File: src/rtl/seg_pkg.sv
// ---------------------------------------------------------------------------
// seg_pkg
// Shared definitions for the multiplexed seven-segment scanner:
//   scan_state_e : the two slot phases, GUARD (anodes off) and SHOW
//   SEG_OFF      : all eight segments dark (active-low)
//   DECODE_LUT   : hex nibble -> active-low gfedcba pattern, index = nibble
// ---------------------------------------------------------------------------
package seg_pkg;

  typedef enum logic {
    GUARD = 1'b0,
    SHOW  = 1'b1
  } scan_state_e;

  localparam logic [7:0] SEG_OFF = 8'hFF;

  // Entry 15 (F) is leftmost, entry 0 is rightmost.
  localparam logic [15:0][6:0] DECODE_LUT = {
    7'h0E, 7'h06, 7'h21, 7'h46,   // F E d C
    7'h03, 7'h08, 7'h10, 7'h00,   // b A 9 8
    7'h78, 7'h02, 7'h12, 7'h19,   // 7 6 5 4
    7'h30, 7'h24, 7'h79, 7'h40    // 3 2 1 0
  };

endpackage

File: src/rtl/seg7_decode.sv
// ---------------------------------------------------------------------------
// seg7_decode
// Combinational hex nibble to seven-segment decoder.
// Ports:
//   nib : in  [3:0] hex digit
//   seg : out [6:0] active-low gfedcba pattern
// ---------------------------------------------------------------------------
module seg7_decode
  import seg_pkg::*;
(
  input  logic [3:0] nib,
  output logic [6:0] seg
);

  assign seg = DECODE_LUT[nib];

endmodule

File: src/rtl/seg_scan_driver.sv
// ---------------------------------------------------------------------------
// seg_scan_driver
// N-digit time-multiplexed seven-segment scanner. A hex word with per-digit
// enables and decimal points is captured into a shadow register on load; the
// scanner walks the digits, one slot of CLK_HZ/SCAN_HZ clocks each, keeping
// all anodes off for the first GUARD_CYC clocks of every slot (anti-ghosting).
//
// Optional feature: define ZERO_BLANK_EN for leading-zero suppression
// (a digit above digit 0 goes dark when it and all higher nibbles are zero
// and its decimal point is off). The suppression mask is folded into the
// shadow enables at load time.
//
// Ports:
//   clk  : in  system clock
//   rst  : in  asynchronous reset, active-low
//   hex  : in  [4*DIGITS-1:0] nibble i feeds digit i (digit 0 rightmost)
//   en   : in  [DIGITS-1:0]   per-digit enable, 0 = dark
//   dp   : in  [DIGITS-1:0]   per-digit decimal point, 1 = lit
//   load : in  capture hex/en/dp into the shadow register
//   SEG  : out [7:0]          active-low segments, [7]=dp, [6:0]=gfedcba
//   AN   : out [DIGITS-1:0]   active-low anodes, at most one low
// ---------------------------------------------------------------------------
module seg_scan_driver
  import seg_pkg::*;
#(
  parameter int DIGITS    = 4,
  parameter int CLK_HZ    = 100_000_000,
  parameter int SCAN_HZ   = 1000,
  parameter int GUARD_CYC = 64
) (
  input  logic                  clk,
  input  logic                  rst,
  input  logic [4*DIGITS-1:0]   hex,
  input  logic [DIGITS-1:0]     en,
  input  logic [DIGITS-1:0]     dp,
  input  logic                  load,
  output logic [7:0]            SEG,
  output logic [DIGITS-1:0]     AN
);

  localparam int TICK  = CLK_HZ / SCAN_HZ;
  localparam int CNT_W = (TICK > 1) ? $clog2(TICK) : 1;
  localparam int IDX_W = (DIGITS > 1) ? $clog2(DIGITS) : 1;

  localparam logic [CNT_W-1:0] CNT_LAST   = CNT_W'(TICK - 1);
  localparam logic [CNT_W-1:0] GUARD_LAST = CNT_W'(GUARD_CYC - 1);
  localparam logic [IDX_W-1:0] IDX_LAST   = IDX_W'(DIGITS - 1);

  logic [DIGITS-1:0][3:0] shadow_hex_p0;
  logic [DIGITS-1:0]      shadow_en_p0;
  logic [DIGITS-1:0]      shadow_dp_p0;
  logic [DIGITS-1:0]      en_eff;

  logic [CNT_W-1:0]       cnt_p0;
  logic [IDX_W-1:0]       idx_p0;
  scan_state_e            state_p0;

  logic [3:0]             cur_nib;
  logic [6:0]             cur_seg;
  logic                   cur_lit;

  logic [7:0]             seg_p1;
  logic [DIGITS-1:0]      an_p1;

`ifdef ZERO_BLANK_EN
  // Marks digits 1..DIGITS-1 that are leading zeros without a decimal point.
  function automatic logic [DIGITS-1:0] lead_zero_mask(
    input logic [4*DIGITS-1:0] h,
    input logic [DIGITS-1:0]   d
  );
    logic [DIGITS-1:0] m;
    logic              higher_zero;
    m           = '0;
    higher_zero = 1'b1;
    for (int i = DIGITS - 1; i >= 1; i--) begin
      if (higher_zero && (h[4*i +: 4] == 4'h0) && !d[i])
        m[i] = 1'b1;
      higher_zero = higher_zero && (h[4*i +: 4] == 4'h0);
    end
    return m;
  endfunction

  assign en_eff = en & ~lead_zero_mask(hex, dp);
`else
  assign en_eff = en;
`endif

  // ---- stage p0: shadow register, prescaler, digit index, slot phase ----
  always_ff @(posedge clk or negedge rst) begin
    if (!rst) begin
      shadow_hex_p0 <= '0;
      shadow_en_p0  <= '0;
      shadow_dp_p0  <= '0;
    end else if (load) begin
      shadow_hex_p0 <= hex;
      shadow_en_p0  <= en_eff;
      shadow_dp_p0  <= dp;
    end
  end

  always_ff @(posedge clk or negedge rst) begin
    if (!rst) begin
      cnt_p0   <= '0;
      idx_p0   <= '0;
      state_p0 <= GUARD;
    end else if (cnt_p0 == CNT_LAST) begin
      cnt_p0   <= '0;
      idx_p0   <= (idx_p0 == IDX_LAST) ? '0 : idx_p0 + 1'b1;
      state_p0 <= GUARD;
    end else begin
      cnt_p0   <= cnt_p0 + 1'b1;
      // The phase tracks the count it is about to take.
      state_p0 <= (cnt_p0 >= GUARD_LAST) ? SHOW : GUARD;
    end
  end

  assign cur_nib = shadow_hex_p0[idx_p0];
  assign cur_lit = (state_p0 == SHOW) && shadow_en_p0[idx_p0];

  seg7_decode u_decode (
    .nib (cur_nib),
    .seg (cur_seg)
  );

  // ---- stage p1: registered segment and anode drive ----
  always_ff @(posedge clk or negedge rst) begin
    if (!rst) begin
      seg_p1 <= SEG_OFF;
      an_p1  <= '1;
    end else if (cur_lit) begin
      seg_p1 <= {~shadow_dp_p0[idx_p0], cur_seg};
      an_p1  <= ~(DIGITS'(1) << idx_p0);
    end else begin
      seg_p1 <= SEG_OFF;
      an_p1  <= '1;
    end
  end

  assign SEG = seg_p1;
  assign AN  = an_p1;

endmodule

File: config.mk
export PLATFORM = ihp-sg13g2
export DESIGN_NAME = seg_scan_driver
export DESIGN_NICKNAME = d
export VERILOG_FILES = /design/src/rtl/seg_pkg.sv /design/src/rtl/seg7_decode.sv /design/src/rtl/seg_scan_driver.sv
export SDC_FILE = /design/constraint.sdc
export NUM_CORES = 1
export LEC_CHECK = 0
export BUFFER_PORTS_ARGS = -buffer_cell sg13g2_buf_2
export CORE_MARGIN = 18
export CORE_UTILIZATION = 30
export DETAILED_ROUTE_END_ITERATION = 6
export HOLD_SLACK_MARGIN = 0.12
export PLACE_DENSITY = 0.58
export SLEW_MARGIN = 20
export SYNTH_ARGS = -nofsm -noshare
export SYNTH_HDL_FRONTEND = slang
export SYNTH_SLANG_ARGS = --single-unit
File: constraint.sdc
create_clock -name clk -period 1.1 [get_ports clk]
set_clock_uncertainty 0.1 [all_clocks]
set_input_delay 0.165 -clock clk [delete_from_list [all_inputs] [get_ports clk]]
set_output_delay 0.165 -clock clk [all_outputs]
set_load 0.02 [all_outputs]
==> results.md, run 1 <==
* Status: finished with violations
* Failing checks: setup timing
* Die area at about 26,000 µm²
* CP Class: flop to flop
* Clock tree buffer depth at 2
* Metal3 Routed Length at ~3.6 mm
* Yosys warns at 1
* Core area at 15,000 µm²
* Final Cell Area at 6300 µm²
* Ranking of synthesized cells by area: dfrbpq_1 59%, mux2_1 9.7%, mux4_1 4.9%
* Startpoint Class: flop
* Antenna viol nets, final at 0
* Share of layout cells above drive strength 1 at between 20% and 30%
* WL final at a little over 8 mm
* Mapped Nets at around 240
* Wl on Metal2 at between 4 and 5 mm
* Crit path DAT at between 1 and 1.5 ns
* Leakage at 584 nW
* Total CTS buffers at 9
* Synthesized area at about 4700 µm²
* Setup Viol. Count Final at 9
* RSZ-0062 raised after global routing: true
* Cell Area, Placed at roughly 5500 µm²
* CTS tree: done
* Leading area contributor after synthesis: dfrbpq_1
* Final hold viol count at 0
* First-pass GRT wire length at around 13 mm
* Worst hold slack at roughly 0.22 ns
* Final Worst Setup Slack at -0.0662 ns
* GR Util All Layers at roughly 4.5%
* Minimum clock period at ~1.2 ns
* Most frequent cell after synthesis: dfrbpq_1
* Tap cell instance count at 0
* IO Count at 39
* Routability cong. at 0.514
* Worst Path Required at roughly 1.1 ns
* Max VDD drop at about 6000 µV
* # clock sinks at 56
* Skew-Pair Late Insertion Delay at approximately 0.24 ns
* Nets@finish at 386
* CP Max Fanout at 7
* H-tree levels at 3
* Max-fanout violation count at 0
* Vias per cell at approximately 5.4
* First-pass DRT Iterations at 5
* Fmax at 0.857 GHz
* I/O Buffers at 38
* Avg WL per Cell at approximately 23 µm
* Flip-flop and latch count after synthesis at 56
* Ant diodes at 0
* Hold crit path type: primary input to flop
* Syn Inst Count at approximately 210
* Critical path's slowest cell: mux4_1
* Area growth, synth to finish at 35.1%
* Post-synth top area share at between 50% and 60%
* Tcrit/Tclk final at 106%
* Die W at around 160 µm
* Synth Area per Inst at around 22 µm²
* Initial DRC count at between 70 and 80
* Worst-path clk slew at about 0.050 ns
* Min-delay src: load
* Most common flop cell mapped by yosys: dfrbpq_1
* Power density cells at approximately 610 nW/µm²
* Vias post-DR at around 1,900
* Worst slew pin tran at 0.206 ns
* Metal4 wire len at around 80 µm
* DRC Markers at 0
* Overflow after GRT at 0
* Max Cap Violations at 0
* Die Height at about 160 µm
* Critical R2R Launch: idx_p0[0]
* DP HPWL at slightly above 6 mm
* Part of the Yosys area used for sequential elements at 58.8%
* Slew Viols, Final at 0
* Most instantiated cells after synthesis: 56 x dfrbpq_1, 25 x mux2_1, 22 x inv_1
* Crit. End Element: flop
* Antenna violations before repair at 0
* Crit-path cells: mux4_1, and2_1, or2_1, a221oi_1
* CTS root buf: buf_4
* Initial core utilization at a little under a third
* Worst Setup SP: idx_p0[0]
* FP Rows at 32
* Slew headroom at between 90 and 100%
* Largest net degree at the start of global routing at 9
* Slowest stage delay, CP at approximately 0.31 ns
* Vias in the first global route at about 2,200
* Synth cell types at 29
per-layer routing:
layer	share of wire, %	track usage, %
Metal3	44	7.23
Metal4	0.98	0
Metal5	0	0
Metal2	55	11.4
state kept, by name, summed over array words and instances, names as in the netlist:
name and count:
cnt_p0 17, shadow_hex_p0 16, SEG 8, AN 4, shadow_dp_p0 4, shadow_en_p0 4
idx_p0 2, state_p0 1
kinds of logic (layout without fill, tap and decap cells):
| logic type | Yosys count | after routing | synth area share (%) |
|---|---|---|---|
| flip-flops | 56 | 56 | 58.8 |
| AO/OA/AOI/OAI | 17 | 17 | 4.16 |
| buffers and inverters | 30 | 175 | 4.75 |
| multiplexers | 31 | 31 | 14.6 |
| XOR/XNOR | 16 | 16 | 4.98 |
| AND/OR/NAND/NOR | 62 | 62 | 12.6 |
through the flow:
| step | cells | setup WS [ns] | power (mW) | utilization [%] | TNS, ns |
|---|---|---|---|---|---|
| 3_5_place_dp | 308 | -0.111 | 3.13 | 36.2 | -1.14 |
| 4_1_cts | 350 | -0.0650 | 3.87 | 40.7 | -0.327 |
| 6_report | 357 | -0.0662 | 3.87 | 41.9 | -0.300 |
| 5_1_grt | 357 | -0.131 | 3.99 | 41.9 | -1.31 |
| 2_1_floorplan | 212 | -0.0225 | 3.01 | - | -0.0497 |
| 3_3_place_gp | 308 | -0.0864 | 3.12 | 36.2 | -0.614 |
final cells by class:
class | count | area (µm²)
clock buffers | 9 | 131
fillers | 924 | 8740
inverters | 22 | 122
multi-input cells | 126 | 1820
flip-flops and latches | 56 | 2750
repair buffers | 144 | 1480
worst paths after layout:
kind                               endpoint  depth (start not counted)  slack, ns
min in group asynchronous             AN[1]                          2       0.44
setup reg to reg                     SEG[1]                          4      -0.07
hold reg to reg            shadow_hex_p0[4]                          1       0.22
hold / removal              shadow_dp_p0[0]                          3       0.22
max in group asynchronous   shadow_en_p0[1]                          4       0.17
setup / recovery                     SEG[1]                          4      -0.07
cell usage in the layout (no fill, tap or decap), types with 2 or more instances in the layout:
cell	n
nor2_1	2
xor2_1	6
nand2_2	3
buf_2	59
a21o_1	2
a221oi_1	6
nand2_1	5
inv_1	21
nand3_1	7
dfrbpq_2	5
mux2_1	25
nor3_1	2
or2_1	3
nor2b_2	2
dlygate4sd3_1	28
nor2_2	6
o21ai_1	5
xnor2_1	10
nand2b_1	5
buf_1	51
nand4_1	6
nor3_2	7
buf_8	3
a21oi_1	3
nor4_2	3
and2_1	4
dfrbpq_1	51
buf_4	12
or4_1	2
mux4_1	6
timing repair:
item / 4_1_cts / 5_1_grt
setup buffers: 5 / 8
hold buffers: 28 / 0
resized for setup: 11 / 30
pin swaps: 12 / 15
endpoints found under the setup margin: 21 / 25
endpoints found under the hold margin: 26 / 0
critical path, delay by kind of cell (launching register included):
kind / cells / cell delay [ns]
compound gates: 1 / 0.14
flops: 1 / 0.24
mux: 1 / 0.31
simple gates: 2 / 0.22
power breakdown:
part,switching (mW),internal [mW],total [mW]
Combinational,0.127,0.207,0.334
Sequential,0.0325,2.81,2.84
Clock,0.391,0.301,0.693
Power figures use the tool's default switching activity.
==> run 2: changes to the inputs <==
==> constraint.sdc (replaced) <==
create_clock -name clk -period 1.1 [get_ports clk]
set_clock_uncertainty 0.1 [all_clocks]
set_input_delay 0 -clock clk [delete_from_list [all_inputs] [get_ports clk]]
set_output_delay 0 -clock clk [all_outputs]
set_load 0.02 [all_outputs]
==> run 2 against run 1 <==
The flow still finishes with violations (setup timing). Largest power group unchanged. Sequential power hardly changed. Via count rose by 3.9%. Non-clock buffer count up 20. Critical endpoint is now SEG[0]. Sequential share of layout area down 1.8 points. Setup slack better by 0.0099 ns. Combinational power grew 25%. Clock power rose by 2%. Die area unchanged.
==> results.md, run 2 (synthesized netlist as in run 1, its figures left out) <==
* Status: finished with violations
* Failing checks: setup timing
* Leakage at 574 nW (-1.7%)
* # clock sinks at 56 (unchanged)
* CP Class: flop to flop
* Nets@finish at 406 (+5.2%)
* Initial core utilization at 31.0% (unchanged)
* Clock tree buffer depth at 2 (unchanged)
* Worst-path clk slew at 0.05 ns (about the same)
* First-pass DRT Iterations at 4 (-1)
* Commonest cells after routing, fill and taps aside: 59 x buf_1, 51 x buf_2, 50 x dfrbpq_1
* Minimum clock period at 1.16 ns (-0.00986 ns)
* Crit. End Element: flop
* Top reg by flops: cnt_p0
* First-pass GRT wire length at 13.8 mm (+3.1%)
* Max-fanout violation count at 0 (unchanged)
* Final hold viol count at 0 (unchanged)
* DRC Markers at 0 (unchanged)
* Initial DRC count at 78 (+2.6%)
* Metal3 Routed Length at 3.77 mm (+5.4%)
* Critical R2R Launch: idx_p0[0]
* Worst slew pin tran at 0.230 ns (+0.0233 ns)
* Final Worst Setup Slack at -0.0563 ns (+0.00986 ns)
* Die W at 161 µm (unchanged)
* Worst Reg-to-Reg Cells at 5 (+1)
* GR Util All Layers at 4.62% (+0.073 points)
* Core area at 15,000 µm² (unchanged)
* Overflow after GRT at 0 (unchanged)
* Startpoint Class: flop
* Critical path's slowest cell: mux4_1
* CP Max Fanout at 6 (-1)
* Max FFs per register at 17 (unchanged)
* Fillers at 904 (-2.2%)
* Fmax at 0.865 GHz (+0.85%)
* Hold Path Stages at 2 (-1)
* Metal4 wire len at 31 µm (-61%)
* Most common cell after layout, fill and taps aside: buf_1
* RSZ-0062 raised after global routing: true
* CTS root buf: buf_4
* I/O Buffers at 38 (unchanged)
* H-tree levels at 3 (unchanged)
* Vias post-DR at 2,003 (+3.9%)
* Placed insts at 308 (unchanged)
* Tcrit/Tclk final at 105% (-0.90 points)
* Slew Viols, Final at 0 (unchanged)
* Vias in the first global route at 2,277 (+3.3%)
* Max VDD drop at 10,200 µV (+70%)
* WL final at 8.25 mm (+1.1%)
* IO Count at 39 (unchanged)
* FP Rows at 32 (unchanged)
* Antenna viol nets, final at 0 (unchanged)
* Wl on Metal2 at 4.45 mm (-1.1%)
* DP HPWL at 6.06 mm (-2.1%)
* Tap cell instance count at 0 (unchanged)
* Crit-path cells: mux4_1, buf_8, nand2b_1, o21ai_1, a221oi_1
* Worst Setup SP: idx_p0[0]
* Skew-Pair Late Insertion Delay at 0.23 ns (about the same)
* Avg WL per Cell at 21.9 µm (-4.2%)
* Worst hold slack at 0.253 ns (+0.0337 ns)
* Slew headroom at 90.8% (-0.93 points)
* Total CTS buffers at 9 (unchanged)
* Worst Path Required at 1.11 ns (+0.02 ns)
* Share of layout cells above drive strength 1 at 23.1% (-6.1 points)
* Antenna violations before repair at 0 (unchanged)
* Vias per cell at 5.31 (-1.6%)
* Largest net degree at the start of global routing at 9 (unchanged)
* Ant diodes at 0 (unchanged)
* Max Cap Violations at 0 (unchanged)
* Min-delay src: cnt_p0[14]
* Hold crit path type: flop to flop
* Die area at 25,800 µm² (unchanged)
* Area growth, synth to finish at 40.9%
* Die Height at 161 µm (unchanged)
* Power Total at 3.96 mW (+2.4%)
* Crit path DAT at 1.16 ns (about the same)
* Slowest stage delay, CP at 0.29 ns (-0.02 ns)
* Routability cong. at 0.508 (-1.1%)
* Power density cells at 603 nW/µm² (-1.8%)
* Setup Viol. Count Final at 15 (+6)
* CTS tree: done
* Final Non-Filler Cells at 377 (+5.6%)
-- run 2: changes by cell type in the layout (fill, tap and decap cells not counted), sizes merged --
cell	change
dlygate4sd3	+21
buf	-1
-- run 2: cell type report --
class / instances / area (µm²) / share of cell area, %
sequential: 56 / 2750 / 41.9
multi-input combinational: 126 / 1770 / 27.0
inverter: 22 / 120 / 1.82
clock buffer: 9 / 131 / 1.99
timing repair buffer: 164 / 1790 / 27.3
-- run 2: where the power goes --
part / internal (mW) / switching [mW]
combinational: 0.285 / 0.132
sequential: 2.80 / 0.0306
clock: 0.302 / 0.405
-- run 2: metrics by stage --
stage / setup TNS, ns / area [µm²] / setup WS [ns] / utilization (%)
floorplan: -0.0497 / 4680 / -0.0225 / -
detailed placement: -0.946 / 5440 / -0.105 / 36.2
global route: -1.78 / 6570 / -0.141 / 43.7
CTS: -0.305 / 6450 / -0.0503 / 42.9
finish: -0.388 / 6570 / -0.0563 / 43.7
global placement: -0.618 / 5440 / -0.0830 / 36.2
-- run 2: critical path, delay by kind of cell, from the launching register on --
| kind | cells | cell delay, ns |
|---|---|---|
| compound gates | 2 | 0.17 |
| buf+inv | 1 | 0.10 |
| simple gates | 1 | 0.12 |
| mux | 1 | 0.29 |
| flops | 1 | 0.25 |
-- run 2: final timing paths --
check	end	slack, ns
min reg2reg	cnt_p0[14]	0.25
max in group asynchronous	shadow_en_p0[1]	0.24
max	SEG[0]	-0.06
max reg2reg	SEG[0]	-0.06
min	cnt_p0[14]	0.25
min in group asynchronous	cnt_p0[1]	0.29
-- run 2: metal layers --
layer   GRT usage (%)  up-vias  part of all wire, %
Metal4              0        0                 0.38
Metal1              -     1118                    -
Metal3           7.31       12                   46
Metal5              0        -                    0
Metal2           11.7      873                   54
-- run 2: what timing repair did --
| action | in CTS | in global routing |
|---|---|---|
| hold buffers | 49 | 0 |
| pin swaps | 8 | 13 |
| endpoints found under the setup margin | 21 | 25 |
| endpoints found under the hold margin | 36 | 0 |
| setup buffers | 4 | 8 |
| resized for setup | 10 | 18 |
==> run 3: changes to the inputs <==
- CTS_CLUSTER_SIZE: unset -> 5
- PLACE_DENSITY: 0.58 -> 0.57
- SYNTH_HIERARCHICAL: unset -> 1
==> run 3 against run 2 <==
The flow still finishes with violations (setup timing). Synthesized area is 2.6% higher. Via count up 1.9%. Flip-flop and latch count did not move. Register-to-register slack worse by 0.03 ns. Cell area is 0.22% higher. Sequential power hardly changed. Synthesized cell count grew 4.7%. Power rose by 0.91%. Combinational power up 7.9%. First-iteration DRC count increased by 26%. Critical path depth up 2. Die area rose by 2.0%. Critical path type unchanged.
==> results.md, run 3 <==
* Largest net degree at the start of global routing at 9 (unchanged)
* Most instantiated cells after synthesis: 56 x dfrbpq_1, 24 x mux2_1, 18 x inv_1
* Max-fanout violation count at 0 (unchanged)
* Sum of buffers and inverters on the critical path at 2 (+1)
* Layout Utilization at 42.0% (-1.7 points)
* I/O Buffers at 38 (unchanged)
* Overflow after GRT at 0 (unchanged)
* Final Cell Area at 6580 µm² (+0.22%)
* Final Worst Setup Slack at -0.0828 ns (-0.0265 ns)
* Fmax at 0.845 GHz (-2.2%)
* Synthesized area at 4780 µm² (+2.6%)
* CTS root buf: buf_4
* WL final at 8.34 mm (+1.1%)
* CP Class: flop to flop
* Syn Inst Count at 222 (+4.7%)
* Worst hold slack at 0.191 ns (-0.0614 ns)
* Routability cong. at 0.464 (-8.7%)
* Status: finished with violations
* Failing checks: setup timing
* Synth cell types at 31 (+6.9%)
* RSZ-0062 raised after global routing: true
* Critical path's slowest cell: dfrbpq_2
* Crit path DAT at 1.20 ns (+0.04 ns)
* Tcrit/Tclk final at 108% (+2.4 points)
* Vias in the first global route at 2,178 (-4.3%)
* Antenna viol nets, final at 0 (unchanged)
* Vias per cell at 5.40 (+1.7%)
* Mapped Nets at 249 (+4.2%)
* Yosys warns at 4 (+3)
* H-tree levels at 3 (unchanged)
* Antenna violations before repair at 0 (unchanged)
* Worst slew pin tran at 0.236 ns (+0.00630 ns)
* Core area at 15,700 µm² (+4.3%)
* Avg WL per Cell at 22.1 µm (+0.85%)
* Slew headroom at 90.6% (-0.25 points)
* Area occupied by multi-input gates at 1800 µm² (+1.7%)
* Synth Area per Inst at 21.6 µm² (-2.0%)
* GR Util All Layers at 4.40% (-0.22 points)
* Cell family with most CP delay: flip-flops
* Most frequent cell after synthesis: dfrbpq_1
* Clock tree buffer depth at 2 (unchanged)
* # clock sinks at 56 (unchanged)
* First-pass GRT wire length at 13.1 mm (-5.2%)
* CTS tree: done
* Initial core utilization at 30.5% (-0.51 points)
* Flip-flop and latch count after synthesis at 56 (unchanged)
* Tap cell instance count at 0 (unchanged)
* Die W at 162 µm (+1.0%)
* Hold crit path type: flop to flop
* Max FFs per register at 17 (unchanged)
* Nets@finish at 407 (+0.25%)
* Setup Viol. Count Final at 8 (-7)
* Die Height at 162 µm (+1.0%)
* Post-place setup slack at -0.198 ns (-0.0930 ns)
* Slew Viols, Final at 0 (unchanged)
* Slowest stage delay, CP at 0.25 ns (-0.04 ns)
* Crit. End Element: flop
* Share of layout cells above drive strength 1 at 23.5% (+0.47 points)
* DRC Markers at 0 (unchanged)
* Power density cells at 607 nW/µm² (+0.69%)
* Die area at 26,300 µm² (+2.0%)
* Worst Path Required at 1.12 ns (about the same)
* Commonest cells after routing, fill and taps aside: 53 x buf_2, 51 x dfrbpq_1, 49 x dlygate4sd3_1, 49 x buf_1, 24 x mux2_1
* Final hold viol count at 0 (unchanged)
* Cell Area, Placed at 5440 µm² (about the same)
* FP Rows at 33 (+3.1%)
* Ant diodes at 0 (unchanged)
* DP HPWL at 5.95 mm (-1.8%)
* Part of the Yosys area used for sequential elements at 57.3% (-1.5 points)
* Max VDD drop at 19,200 µV (+89%)
* Crit-path cells: buf_1, mux4_1, buf_2, nor2b_1, a22oi_1, o21ai_1, nor2_1
* Power Total at 4.00 mW (+0.91%)
* Initial DRC count at 98 (+26%)
* Minimum clock period at 1.18 ns (+0.0265 ns)
* Leading area contributor after synthesis: dfrbpq_1
* Total CTS buffers at 9 (unchanged)
* Sequential cell area at 2750 µm² (about the same)
* Vias post-DR at 2,042 (+1.9%)
* Max Cap Violations at 0 (unchanged)
* Ranking of synthesized cells by area: dfrbpq_1 57%, mux2_1 9.1%, mux4_1 4.8%
* Top reg by flops: cnt_p0
* First-pass DRT Iterations at 4 (unchanged)
* Area growth, synth to finish at 37.6%
* Fillers at 958 (+6.0%)
* Most common flop cell mapped by yosys: dfrbpq_1
* CP Max Fanout at 6 (unchanged)
* Post-synth top area share at 57.3% (-1.5 points)
* Skew-Pair Late Insertion Delay at 0.23 ns (about the same)
* IO Count at 39 (unchanged)
* Leakage at 613 nW (+6.8%)
* Most common cell after layout, fill and taps aside: buf_2
* Startpoint Class: flop
* Worst-path clk slew at 0.05 ns (about the same)
run 3: cell count changes in the layout (fill, tap and decap cells not counted), moves of 3 or more:
cell,previous run,this run
inv_1,22,18
nand2b_1,6,3
buf_1,59,49
xnor2_1,10,15
a221oi_1,6,1
nor2_2,4,0
nor2b_1,1,4
nor2_1,4,16
xor2_1,6,2
nand3_1,7,10
run 3: per-layer routing:
metal	global-route usage (%)	wire (µm)	vias up
Metal1	-	-	1123
Metal3	7.22	3710	14
Metal4	0	52	2
Metal2	10.8	4580	903
Metal5	0	1	-
run 3: final cells by class:
cell class	instances	area share, %
Sequential cell	56	41.8
Multi-Input combinational cell	136	27.4
Timing Repair Buffer	159	27.3
Clock buffer	9	1.98
Inverter	18	1.49
run 3: timing repair:
item	CTS	global route
pin swaps	11	10
hold buffers	49	0
gates resized for setup	14	12
gates cloned	0	0
setup endpoints to repair	18	22
hold endpoints to repair	42	0
setup buffers	9	6
run 3: worst paths after layout:
kind / cells past startpoint / end / from / slack [ns]
min in group asynchronous: 2 / cnt_p0[4] / rst / 0.28
min: 2 / AN[2] / state_p0 / 0.19
max in group asynchronous: 3 / cnt_p0[3] / rst / 0.31
min reg2reg: 2 / AN[2] / state_p0 / 0.19
max reg2reg: 7 / SEG[1] / idx_p0[0] / -0.08
max: 7 / SEG[1] / idx_p0[0] / -0.08
run 3: cells by family after synthesis:
logic type	after synthesis	synth area share, %
AO/OA/AOI/OAI	13	2.73
XOR/XNOR	17	5.16
buffers and inverters	30	6.07
flip-flops	56	57.3
multiplexers	30	13.9
AND/OR/NAND/NOR	76	14.8
run 3: worst min-delay path: stages, from the launching register on:
cell      delay (ns)
dfrbpq_1        0.18
nand2_2         0.05
nor3_1          0.03
run 3: power by group:
part / internal, mW / total, mW / switching [mW]
combinational: 0.303 / 0.450 / 0.146
clock: 0.302 / 0.711 / 0.408
sequential: 2.80 / 2.84 / 0.0310
run 3: metrics by stage:
stage               std cells  TNS (ns)
floorplan                 222   -0.0632
global placement          305     -1.86
detailed placement        305     -1.98
CTS                       372    -0.455
global route              378     -1.43
finish                    378    -0.481
